File: config.mk
export PLATFORM = ihp-sg13g2
export DESIGN_NAME = flash_access_arbiter
export DESIGN_NICKNAME = d
export VERILOG_FILES = /design/src/rtl/flash_pkg.sv /design/src/rtl/flash_access_arbiter_rr_arb2.sv /design/src/rtl/flash_access_arbiter.sv
export SDC_FILE = /design/constraint.sdc
export NUM_CORES = 1
export LEC_CHECK = 0
export ABC_AREA = 1
export BUFFER_PORTS_ARGS = -buffer_cell sg13g2_buf_2
export CAP_MARGIN = 15
export CORE_UTILIZATION = 35
export CTS_BUF_LIST = sg13g2_buf_2 sg13g2_buf_4 sg13g2_buf_8
export DETAILED_ROUTE_END_ITERATION = 12
export PLACE_DENSITY = 0.69
export RECOVER_POWER = 25
export SLEW_MARGIN = 20
export SYNTH_ARGS = -nofsm -noshare
export SYNTH_HDL_FRONTEND = slang
export SYNTH_SLANG_ARGS = --single-unit
File: constraint.sdc
create_clock -name clk -period 1.7 [get_ports clk]
set_input_delay 0.085 -clock clk [delete_from_list [all_inputs] [get_ports clk]]
set_output_delay 0.085 -clock clk [all_outputs]
set_load 0.005 [all_outputs]
File: src/rtl/flash_pkg.sv
// -----------------------------------------------------------------------------
// flash_pkg
//   Definitions shared by the SPI-flash access path.
//   - arb_state_e : arbiter sequencing state (IDLE -> ISSUE -> BUSY -> DONE)
//   - OP_*        : flash command opcodes used by the flash wrapper
//   - *_DEF       : default address / byte-count widths
// -----------------------------------------------------------------------------
package flash_pkg;

   localparam int ADDR_W_DEF = 24;
   localparam int CNT_W_DEF  = 8;

   localparam logic [7:0] OP_READ_STATUS  = 8'h05;
   localparam logic [7:0] OP_WRITE_ENABLE = 8'h06;
   localparam logic [7:0] OP_PAGE_PROGRAM = 8'h02;
   localparam logic [7:0] OP_READ_DATA    = 8'h03;
   localparam logic [7:0] OP_SECTOR_ERASE = 8'h20;

   typedef enum logic [1:0] {
      ST_IDLE  = 2'd0,
      ST_ISSUE = 2'd1,
      ST_BUSY  = 2'd2,
      ST_DONE  = 2'd3
   } arb_state_e;

endpackage

File: src/rtl/flash_access_arbiter_rr_arb2.sv
// -----------------------------------------------------------------------------
// rr_arb2
//   Combinational two-way round-robin pick.
//   Ports:
//     valid0, valid1 : in  - requester has a pending op
//     last_gnt       : in  - index of the requester served most recently
//     gnt_valid      : out - at least one requester is pending
//     gnt_idx        : out - winning requester index (0/1)
// -----------------------------------------------------------------------------
module rr_arb2 (
   input  logic valid0,
   input  logic valid1,
   input  logic last_gnt,
   output logic gnt_valid,
   output logic gnt_idx
);

   always_comb begin
      gnt_valid = valid0 | valid1;
      // On a tie the requester not served last wins; otherwise the lone one.
      if (valid0 && valid1) begin
         gnt_idx = ~last_gnt;
      end else begin
         gnt_idx = valid1;
      end
   end

endmodule

File: src/rtl/flash_access_arbiter.sv
// -----------------------------------------------------------------------------
// flash_access_arbiter
//   Shares one SPI-flash wrapper port between req0 (boot loader) and req1
//   (data/CPU store path). Round-robin grant, latches the winning payload and
//   drives the wrapper's read/write strobes, then follows the wrapper through
//   IDLE -> busy -> IDLE and returns done (and err on timeout) to the winner.
//
//   Handshake: a requester holds reqN_valid with a stable payload until it sees
//   the one-cycle reqN_ready pulse; that pulse means the payload was latched and
//   the op is owned by the arbiter. reqN_done (with reqN_err on timeout) pulses
//   exactly once per accepted op, only to the requester that was granted.
//
//   Ports:
//     clk, rst                 : clock, synchronous active-high reset
//     reqN_valid/write/addr/nbyte : requester N op (write=1 erase+program)
//     reqN_ready/done/err      : one-cycle pulses back to requester N
//     wp_read, wp_write        : level strobes to the wrapper (ISSUE only)
//     wp_addr, wp_nbyte        : latched payload, held from grant until DONE
//     wp_idle                  : wrapper FSM is in its IDLE state
//     dbg_state                : current arbiter state
// -----------------------------------------------------------------------------
module flash_access_arbiter
   import flash_pkg::*;
#(
   parameter int ADDR_W      = ADDR_W_DEF,
   parameter int CNT_W       = CNT_W_DEF,
   parameter int TIMEOUT_CYC = 2_000_000
) (
   input  logic              clk,
   input  logic              rst,
   input  logic              req0_valid,
   input  logic              req0_write,
   input  logic [ADDR_W-1:0] req0_addr,
   input  logic [CNT_W-1:0]  req0_nbyte,
   output logic              req0_ready,
   output logic              req0_done,
   output logic              req0_err,
   input  logic              req1_valid,
   input  logic              req1_write,
   input  logic [ADDR_W-1:0] req1_addr,
   input  logic [CNT_W-1:0]  req1_nbyte,
   output logic              req1_ready,
   output logic              req1_done,
   output logic              req1_err,
   output logic              wp_read,
   output logic              wp_write,
   output logic [ADDR_W-1:0] wp_addr,
   output logic [CNT_W-1:0]  wp_nbyte,
   input  logic              wp_idle,
   output arb_state_e        dbg_state
);

   localparam int TO_W = $clog2(TIMEOUT_CYC + 1);
   localparam logic [TO_W-1:0] TO_LAST = TO_W'(TIMEOUT_CYC - 1);
   localparam logic [TO_W-1:0] TO_MAX  = TO_W'(TIMEOUT_CYC);

   arb_state_e        state_q, state_d;
   logic              last_gnt_q, last_gnt_d;
   logic              gnt_q, gnt_d;
   logic              op_write_q, op_write_d;
   logic [TO_W-1:0]   timer_q, timer_d;
   logic              wp_read_q, wp_read_d;
   logic              wp_write_q, wp_write_d;
   logic [ADDR_W-1:0] wp_addr_q, wp_addr_d;
   logic [CNT_W-1:0]  wp_nbyte_q, wp_nbyte_d;
   logic              ready0_q, ready0_d, ready1_q, ready1_d;
   logic              done0_q, done0_d, done1_q, done1_d;
   logic              err0_q, err0_d, err1_q, err1_d;

   logic              arb_valid;
   logic              arb_idx;

   rr_arb2 u_rr_arb2 (
      .valid0    (req0_valid),
      .valid1    (req1_valid),
      .last_gnt  (last_gnt_q),
      .gnt_valid (arb_valid),
      .gnt_idx   (arb_idx)
   );

   always_comb begin
      state_d    = state_q;
      last_gnt_d = last_gnt_q;
      gnt_d      = gnt_q;
      op_write_d = op_write_q;
      timer_d    = timer_q;
      wp_read_d  = wp_read_q;
      wp_write_d = wp_write_q;
      wp_addr_d  = wp_addr_q;
      wp_nbyte_d = wp_nbyte_q;
      ready0_d   = 1'b0;
      ready1_d   = 1'b0;
      done0_d    = 1'b0;
      done1_d    = 1'b0;
      err0_d     = 1'b0;
      err1_d     = 1'b0;

      if ((state_q == ST_ISSUE || state_q == ST_BUSY) && timer_q != TO_MAX) begin
         timer_d = timer_q + TO_W'(1);
      end

      case (state_q)
         ST_IDLE: begin
            // A busy wrapper in IDLE means someone else still owns it: hold off.
            if (arb_valid && wp_idle) begin
               gnt_d      = arb_idx;
               op_write_d = arb_idx ? req1_write : req0_write;
               wp_addr_d  = arb_idx ? req1_addr  : req0_addr;
               wp_nbyte_d = arb_idx ? req1_nbyte : req0_nbyte;
               ready0_d   = ~arb_idx;
               ready1_d   = arb_idx;
               timer_d    = '0;
               state_d    = ST_ISSUE;
            end
         end
         ST_ISSUE: begin
            if (timer_q == TO_LAST) begin
               wp_read_d  = 1'b0;
               wp_write_d = 1'b0;
               done0_d    = ~gnt_q;
               done1_d    = gnt_q;
               err0_d     = ~gnt_q;
               err1_d     = gnt_q;
               state_d    = ST_DONE;
            end else if (!wp_idle) begin
               // Wrapper has taken the command; strobe must be gone before it
               // returns to IDLE or it would start a second op.
               wp_read_d  = 1'b0;
               wp_write_d = 1'b0;
               state_d    = ST_BUSY;
            end else begin
               wp_read_d  = ~op_write_q;
               wp_write_d = op_write_q;
            end
         end
         ST_BUSY: begin
            wp_read_d  = 1'b0;
            wp_write_d = 1'b0;
            if (timer_q == TO_LAST) begin
               done0_d = ~gnt_q;
               done1_d = gnt_q;
               err0_d  = ~gnt_q;
               err1_d  = gnt_q;
               state_d = ST_DONE;
            end else if (wp_idle) begin
               done0_d = ~gnt_q;
               done1_d = gnt_q;
               state_d = ST_DONE;
            end
         end
         ST_DONE: begin
            // No grant here: the wrapper gets one IDLE cycle to reload address/count.
            last_gnt_d = gnt_q;
            wp_addr_d  = '0;
            wp_nbyte_d = '0;
            state_d    = ST_IDLE;
         end
         default: begin
            state_d = ST_IDLE;
         end
      endcase
   end

   always_ff @(posedge clk) begin
      if (rst) begin
         state_q    <= ST_IDLE;
         last_gnt_q <= 1'b1;
         gnt_q      <= 1'b0;
         op_write_q <= 1'b0;
         timer_q    <= '0;
         wp_read_q  <= 1'b0;
         wp_write_q <= 1'b0;
         wp_addr_q  <= '0;
         wp_nbyte_q <= '0;
         ready0_q   <= 1'b0;
         ready1_q   <= 1'b0;
         done0_q    <= 1'b0;
         done1_q    <= 1'b0;
         err0_q     <= 1'b0;
         err1_q     <= 1'b0;
      end else begin
         state_q    <= state_d;
         last_gnt_q <= last_gnt_d;
         gnt_q      <= gnt_d;
         op_write_q <= op_write_d;
         timer_q    <= timer_d;
         wp_read_q  <= wp_read_d;
         wp_write_q <= wp_write_d;
         wp_addr_q  <= wp_addr_d;
         wp_nbyte_q <= wp_nbyte_d;
         ready0_q   <= ready0_d;
         ready1_q   <= ready1_d;
         done0_q    <= done0_d;
         done1_q    <= done1_d;
         err0_q     <= err0_d;
         err1_q     <= err1_d;
      end
   end

   assign req0_ready = ready0_q;
   assign req1_ready = ready1_q;
   assign req0_done  = done0_q;
   assign req1_done  = done1_q;
   assign req0_err   = err0_q;
   assign req1_err   = err1_q;
   assign wp_read    = wp_read_q;
   assign wp_write   = wp_write_q;
   assign wp_addr    = wp_addr_q;
   assign wp_nbyte   = wp_nbyte_q;
   assign dbg_state  = state_q;

endmodule
==> results of run 1 <==
## cells in the final DEF (no fill, tap or decap)
cell type	count
dfrbpq_2	21
nand2_1	47
nand4_1	5
nor2b_1	7
nor2_1	34
buf_8	16
nor2b_2	1
nor2_2	13
buf_4	1
nor3_2	6
a21o_1	2
a221oi_1	1
o21ai_1	3
a21oi_1	38
dlygate4sd3_1	3
tiehi	66
inv_1	36
dfrbpq_1	45
and4_1	1
nand2_2	6
nor3_1	20
nand2b_1	64
nand3_1	41
and3_1	1
inv_2	4
buf_2	88
buf_1	81
a22oi_1	3
inv_4	2
## registers in the layout, indices dropped and copies added (netlist names), 2 cells and up
| signal | count |
|---|---|
| dbg_state | 2 |
| timer_q | 21 |
| wp_addr | 24 |
| wp_nbyte | 8 |
## worst max-delay path, cell delays in order (launching register included)
cell and delay, ns:
dfrbpq_2 0.20, inv_4 0.03, nor2_2 0.03, nand2_2 0.04, nor2_2 0.04, nand3_1 0.07, nand4_1 0.17, nor3_2 0.15
nand4_1 0.19, nor3_2 0.18, nand4_1 0.20, buf_1 0.12, nand2_2 0.04, nand2_2 0.04, nor2_2 0.04
## power by group
part	total [W]	internal [W]	switching, W
Sequential	0.00227	0.00223	0.0000337
Clock	0.00119	0.000733	0.000458
Combinational	0.000441	0.000198	0.000243
Total	0.00390	0.00316	0.000735
## layer usage
metal | track usage, % | vias to the layer above
Metal4 | 0 | 0
Metal3 | 11.0 | 37
Metal2 | 15.7 | 1392
Metal5 | 0 | -
Metal1 | - | 1798
## repair_timing
action                                  CTS  global route
hold buffers                              3             0
endpoints found under the hold margin     2             0
gates cloned                              0             0
setup buffers                             2            25
endpoints found under the setup margin    1             7
pin swaps                                 1            13
gates resized for setup                   0            44
## stage by stage
step	instance area, µm²	cells
2_1_floorplan	6570	471
3_3_place_gp	7680	596
3_5_place_dp	7680	596
4_1_cts	8210	632
5_1_grt	8450	656
6_report	8450	656
## cells by family (layout without fill, tap and decap cells)
| group | count (synthesis) | after routing | share of synthesized area [%] |
|---|---|---|---|
| AOI/OAI and AO/OA | 47 | 47 | 7.29 |
| and+or+nand+nor | 246 | 246 | 34.8 |
| other | 1 | 66 | 0.119 |
| buffers and inverters | 46 | 231 | 4.76 |
| DFF | 66 | 66 | 53.1 |
## synth_stat cells (all sizes together)
master / n / area share (%)
inv: 28 / 2.6
a221oi: 1 / 0.24
dfrbpq: 66 / 53
a22oi: 3 / 0.53
tiehi: 1 / 0.12
nor2: 47 / 5.7
a21o: 2 / 0.42
nand2: 53 / 6.3
nand3: 41 / 6.1
a21oi: 38 / 5.7
and4: 1 / 0.24
nand2b: 64 / 9.5
buf: 18 / 2.1
and3: 1 / 0.21
nor3: 26 / 4.6
o21ai: 3 / 0.45
nand4: 5 / 0.89
nor2b: 8 / 1.2
## worst max-delay path by stage
stage | from | end | slack (ns) | cells past startpoint
after floorplan | dbg_state[1]$_SDFFE_PP0P_ | timer_q[19]$_SDFF_PP0_ | 0.20 | 12
after global placement | dbg_state[1]$_SDFFE_PP0P_ | timer_q[19]$_SDFF_PP0_ | 0.12 | 13
after detailed placement | dbg_state[0]$_SDFFE_PP0P_ | timer_q[18]$_SDFF_PP0_ | 0.001 | 12
after CTS | dbg_state[0]$_SDFFE_PP0P_ | timer_q[17]$_SDFF_PP0_ | -0.008 | 13
after global routing | timer_q[10]$_SDFF_PP0_ | timer_q[17]$_SDFF_PP0_ | -0.11 | 14
final | timer_q[10]$_SDFF_PP0_ | timer_q[17]$_SDFF_PP0_ | 0.05 | 14
## area by class of cell
type	count	area [µm²]
clock buffers	17	392
clock inverters	14	76.2
flip-flops and latches	66	3270
multi-input cells	293	2630
repair buffers	172	1440
tie cells	66	479
fillers	1014	8450
inverters	28	171
==> impl_metrics.ini, run 1 <==
[status]
outcome = finished, violations left
violations = max-fanout violations

[cells_and_area]
post-route-util_pct = 50.0
nets = 715
drive_above_1_share_pct = 24.1
syn2layout_area_growth_pct = 38.7
antenna_cells = 0

[floorplanning]
io_pins = 113
die_height_um = 167
start_util_pct = 36.1
core_area_um2 = 16900
dieArea_um2 = 27900
rows = 34
tap_cells = 0
die_w_um = 167

[critical_path]
crit_type = flip-flop to flip-flop
rr_worst_depth = 14
cp_max_fo = 4
required_ns = 1.92
reg2reg_from = timer_q[10]$_SDFF_PP0_
crit_path_end_kind = flip-flop
r2r_end = timer_q[17]$_SDFF_PP0_
cp.arrival_ns = 1.87
startpoint_type = flip-flop
regToRegSetupSlack_ns = 0.05

[clock_network]
cts_sinks = 66
clock_latency_ns = 0.33
cts_root_buf = buf_4
cts_tree = built
cts_buffers = 17
h-tree-depth = 4
clk_pin_slew_ns = 0.03
clock_path_buffers = 2

[worst_hold_path]
min_to = wp_addr[7]$_SDFFE_PP0P_
hp-class = input port to flip-flop
min_from = req1_addr[7]
hold_depth = 4

[place]
gp_congestion = 0.578
hpwlAfterDp_um = 10900
portBuffers = 112
dpl_worst_slack_ns = 0.00126

[sta]
period_needed_ns = 1.65
hold_viol = 0
setup_tns_ns = 0
worst_pin_slew_ns = 0.212
finalWorstSetupSlack_ns = 0.0501
max_freq_ghz = 0.606
min_period_over_period_pct = 97.1
drv_fanout = 1
rsz0062_at_grt = yes
drv_slew = 0
holdWs_ns = 0.0154
setup_viol = 0
skew_ns = 0.00440
relSlewSlack_pct = 91.5

[drt]
vias = 3227
viasPerCell = 4.92
metal2Wirelength_um = 7090
ant_nets = 0
route.detailed.drc = 0
topRoutingLayerUsed = Metal4
drt_iter0_drc = 171
wl_per_cell_um = 20.7
route.metal3.wl_um = 6280
wl_metal4_um = 228
drt_pass1_iterations = 4
drt_wl_total_um = 13600

[power_and_ir_drop]
p_leak_nw = 567
ir_worst_vdd_uv = 6190
total_power_w = 0.00390
power.density_nw_per_um2 = 461

[global_routing]
grt_max_degree = 17
grt_pass1_wl_um = 20900
overflow = 0
grt_antenna_before_repair = 0
grt_pass1_vias = 3364
grtUsageTotal_pct = 6.55

[logic_synthesis]
syn_inst = 406
yosysSeqAreaShare_pct = 53.1
ys.warnings.count = 1
syn-cell-area_um2 = 6090
synthDistinctLibCells = 22
ys_ff_latch = 66
syn_avg_cell_area_um2 = 15.0

[flow_run]
maxCapViolations = 0
Note: power is estimated with default switching activity, not from simulation.
==> run 2: changes to the inputs <==
Settings changed: ABC_AREA 1 to default.
==> run 2 against run 1 <==
  * The flow still finishes with violations (max-fanout violations)
  * Worst hold slack improved by 0.042 ns
  * Non-clock buffer count decreased by 29
  * Core utilization decreased by 2.3 points
  * Worst setup slack improved by 0.18 ns
  * Critical path depth decreased by 8
  * Synthesized cell count decreased by 20%
  * Flip-flop and latch count unchanged
  * Largest power group unchanged
  * Routed wire length decreased by 9.5%
==> impl_metrics.ini, run 2 <==
[status]
outcome = finished, violations left
violations = max-fanout violations

[logic_synthesis]
synth.most_common_cell = dfrbpq_1
synthDistinctLibCells = 27
synth-main-ff-cell = dfrbpq_1
syn_inst = 323
ys_ff_latch = 66
ys.warnings.count = 1
syn-cell-area_um2 = 5920
yosysTopAreaCellShare_pct = 54.6
synth_commonest_cells = 66 x dfrbpq_1, 54 x nor2_1, 33 x mux2_1, 32 x a22oi_1, 19 x buf_1
syn_avg_cell_area_um2 = 18.3
yosysSeqAreaShare_pct = 54.6
yosys.area.top_type = dfrbpq_1
synthTopCellsByArea = dfrbpq_1 55%, mux2_1 10%, nor2_1 6.6%

[floorplanning]
core_area_um2 = 16700
start_util_pct = 35.6
dieArea_um2 = 27300
tap_cells = 0
rows = 34
io_pins = 113
die_height_um = 165
die_w_um = 165

[global_routing]
top_usage_layer = Metal2
grt_max_degree = 17
grt_use_metal3_pct = 9.21
grt_pass1_vias = 2969
grt_antenna_before_repair = 0
metal4_usage_pct = 0
grtUsageTotal_pct = 6.36
grt.metal2_usage_pct = 17.1
grt_pass1_wl_um = 19100
overflow = 0

[critical_path]
crit_chain = nand4_1, nor4_2, nand4_1, buf_1, or3_1, a21oi_1
crit_top_cell = nand4_1
crit_family = simple AND/OR/NAND/NOR gates
cp.arrival_ns = 1.67
startpoint_type = flip-flop
crit_path_end_kind = flip-flop
crit_type = flip-flop to flip-flop
slowest_stage = nand4_1
required_ns = 1.90
critPathBufInv = 1
cpPeakStageDelay_ns = 0.31
cp_max_fo = 7

[clock_network]
cts_hold_buf = 2
h-tree-depth = 4
clock_path_buffers = 2
cts_sinks = 66
cts_tree = built
clock_latency_ns = 0.33
cts_resized = 0
clk_pin_slew_ns = 0.03
cts_setup_buffers = 0
cts_root_buf = buf_4
cts_buffers = 17

[drt]
drt_pass1_iterations = 4
route.detailed.drc = 0
wl_per_cell_um = 22.7
metal2Wirelength_um = 7310
wl_metal4_um = 131
ant_nets = 0
drt_wl_total_um = 12300
viasPerCell = 5.11
route.metal3.wl_um = 4860
vias = 2771
drt_iter0_drc = 115

[place]
gp_congestion = 0.562
place_inst = 509
portBuffers = 112
hpwlAfterDp_um = 10200

[sta]
drv_slew = 0
skew_ns = 0.00298
min_period_over_period_pct = 86.4
worst_pin_slew_ns = 0.372
period_needed_ns = 1.47
holdWs_ns = 0.0575
setup_viol = 0
max_freq_ghz = 0.681
relSlewSlack_pct = 85.2
rsz0062_at_grt = no
hold_viol = 0
setup_tns_ns = 0
drv_fanout = 1

[cells_and_area]
antenna_cells = 0
final_common_cell = buf_2
instances_no_fill = 542
nets = 601
syn2layout_area_growth_pct = 34.2
final_cell_mix = 87 x buf_2, 66 x dfrbpq_1, 66 x tiehi, 54 x nor2_1, 52 x buf_1
largest_reg_flops = 24
drive_above_1_share_pct = 20.5

[power_and_ir_drop]
power.density_nw_per_um2 = 466
pwr-share-clk_pct = 32.0
p_seq_share_pct = 59.6
swShare_pct = 17.1
power_frac_comb_pct = 8.5
p_switching_w = 0.000632
ir_worst_vdd_uv = 4410
p_leak_nw = 580
internal_power_w = 0.00307

[worst_hold_path]
hp-class = input port to flip-flop

[flow_run]
maxCapViolations = 0
==> run 2: per-stage QoR <==
step | util, % | instance area [µm²] | setup slack (ns) | power, W
2_1_floorplan | - | 6390 | 0.480 | 0.00239
3_3_place_gp | 45.0 | 7500 | 0.315 | 0.00254
3_5_place_dp | 45.0 | 7500 | 0.268 | 0.00254
4_1_cts | 48.0 | 8000 | 0.250 | 0.00374
5_1_grt | 47.7 | 7950 | 0.138 | 0.00384
6_report | 47.7 | 7950 | 0.231 | 0.00370
==> run 2: layout make-up <==
type | count | area [µm²]
clock inverter | 14 | 76.2
multi-input combinational | 226 | 2470
sequential | 66 | 3230
timing repair buffer | 143 | 1240
clock buffer | 17 | 392
fill | 1006 | 8710
tie | 66 | 479
inverter | 10 | 54.4
==> run 2: path summary, 6_finish.rpt <==
check                             start                 endpoint  depth (start not counted)  slack [ns]
setup / recovery  timer_q[1]$_SDFF_PP0_   timer_q[19]$_SDFF_PP0_                          6        0.23
hold / removal             req1_addr[7]  wp_addr[7]$_SDFFE_PP0P_                          4        0.06
setup reg to reg  timer_q[1]$_SDFF_PP0_   timer_q[19]$_SDFF_PP0_                          6        0.23
hold reg to reg    wp_read$_SDFFE_PP0P_     wp_read$_SDFFE_PP0P_                          2        0.30
==> run 2: per-layer routing <==
| layer | up-vias | part of all wire, % |
|---|---|---|
| Metal1 | 1540 | - |
| Metal2 | 1195 | 59 |
| Metal3 | 36 | 40 |
| Metal4 | 0 | 1.1 |
| Metal5 | - | 0 |
==> run 2: power groups by stage <==
stage               logic, W  clock network (W)  registers [W]
global route        0.000349            0.00129        0.00221
global placement    0.000312                  0        0.00222
finish              0.000314            0.00118        0.00220
floorplan           0.000167                  0        0.00222
CTS                 0.000321            0.00121        0.00221
detailed placement  0.000317                  0        0.00223
==> run 2: tightest hold or removal path, delay by kind of cell <==
| family | cells | cell delay [ns] |
|---|---|---|
| AOI/OAI and AO/OA | 1 | 0.07 |
| buffers and inverters | 1 | 0.06 |
| muxes | 1 | 0.11 |
| and+or+nand+nor | 1 | 0.04 |
==> run 2: cells by family after synthesis <==
logic type             after synthesis  synth area share [%]
XOR/XNOR                            18                  4.41
multiplexers                        33                  10.1
AO/OA/AOI/OAI                       50                  8.71
AND/OR/NAND/NOR                    125                  18.5
buffers and inverters               30                  3.49
flip-flops                          66                  54.6
other                                1                 0.123
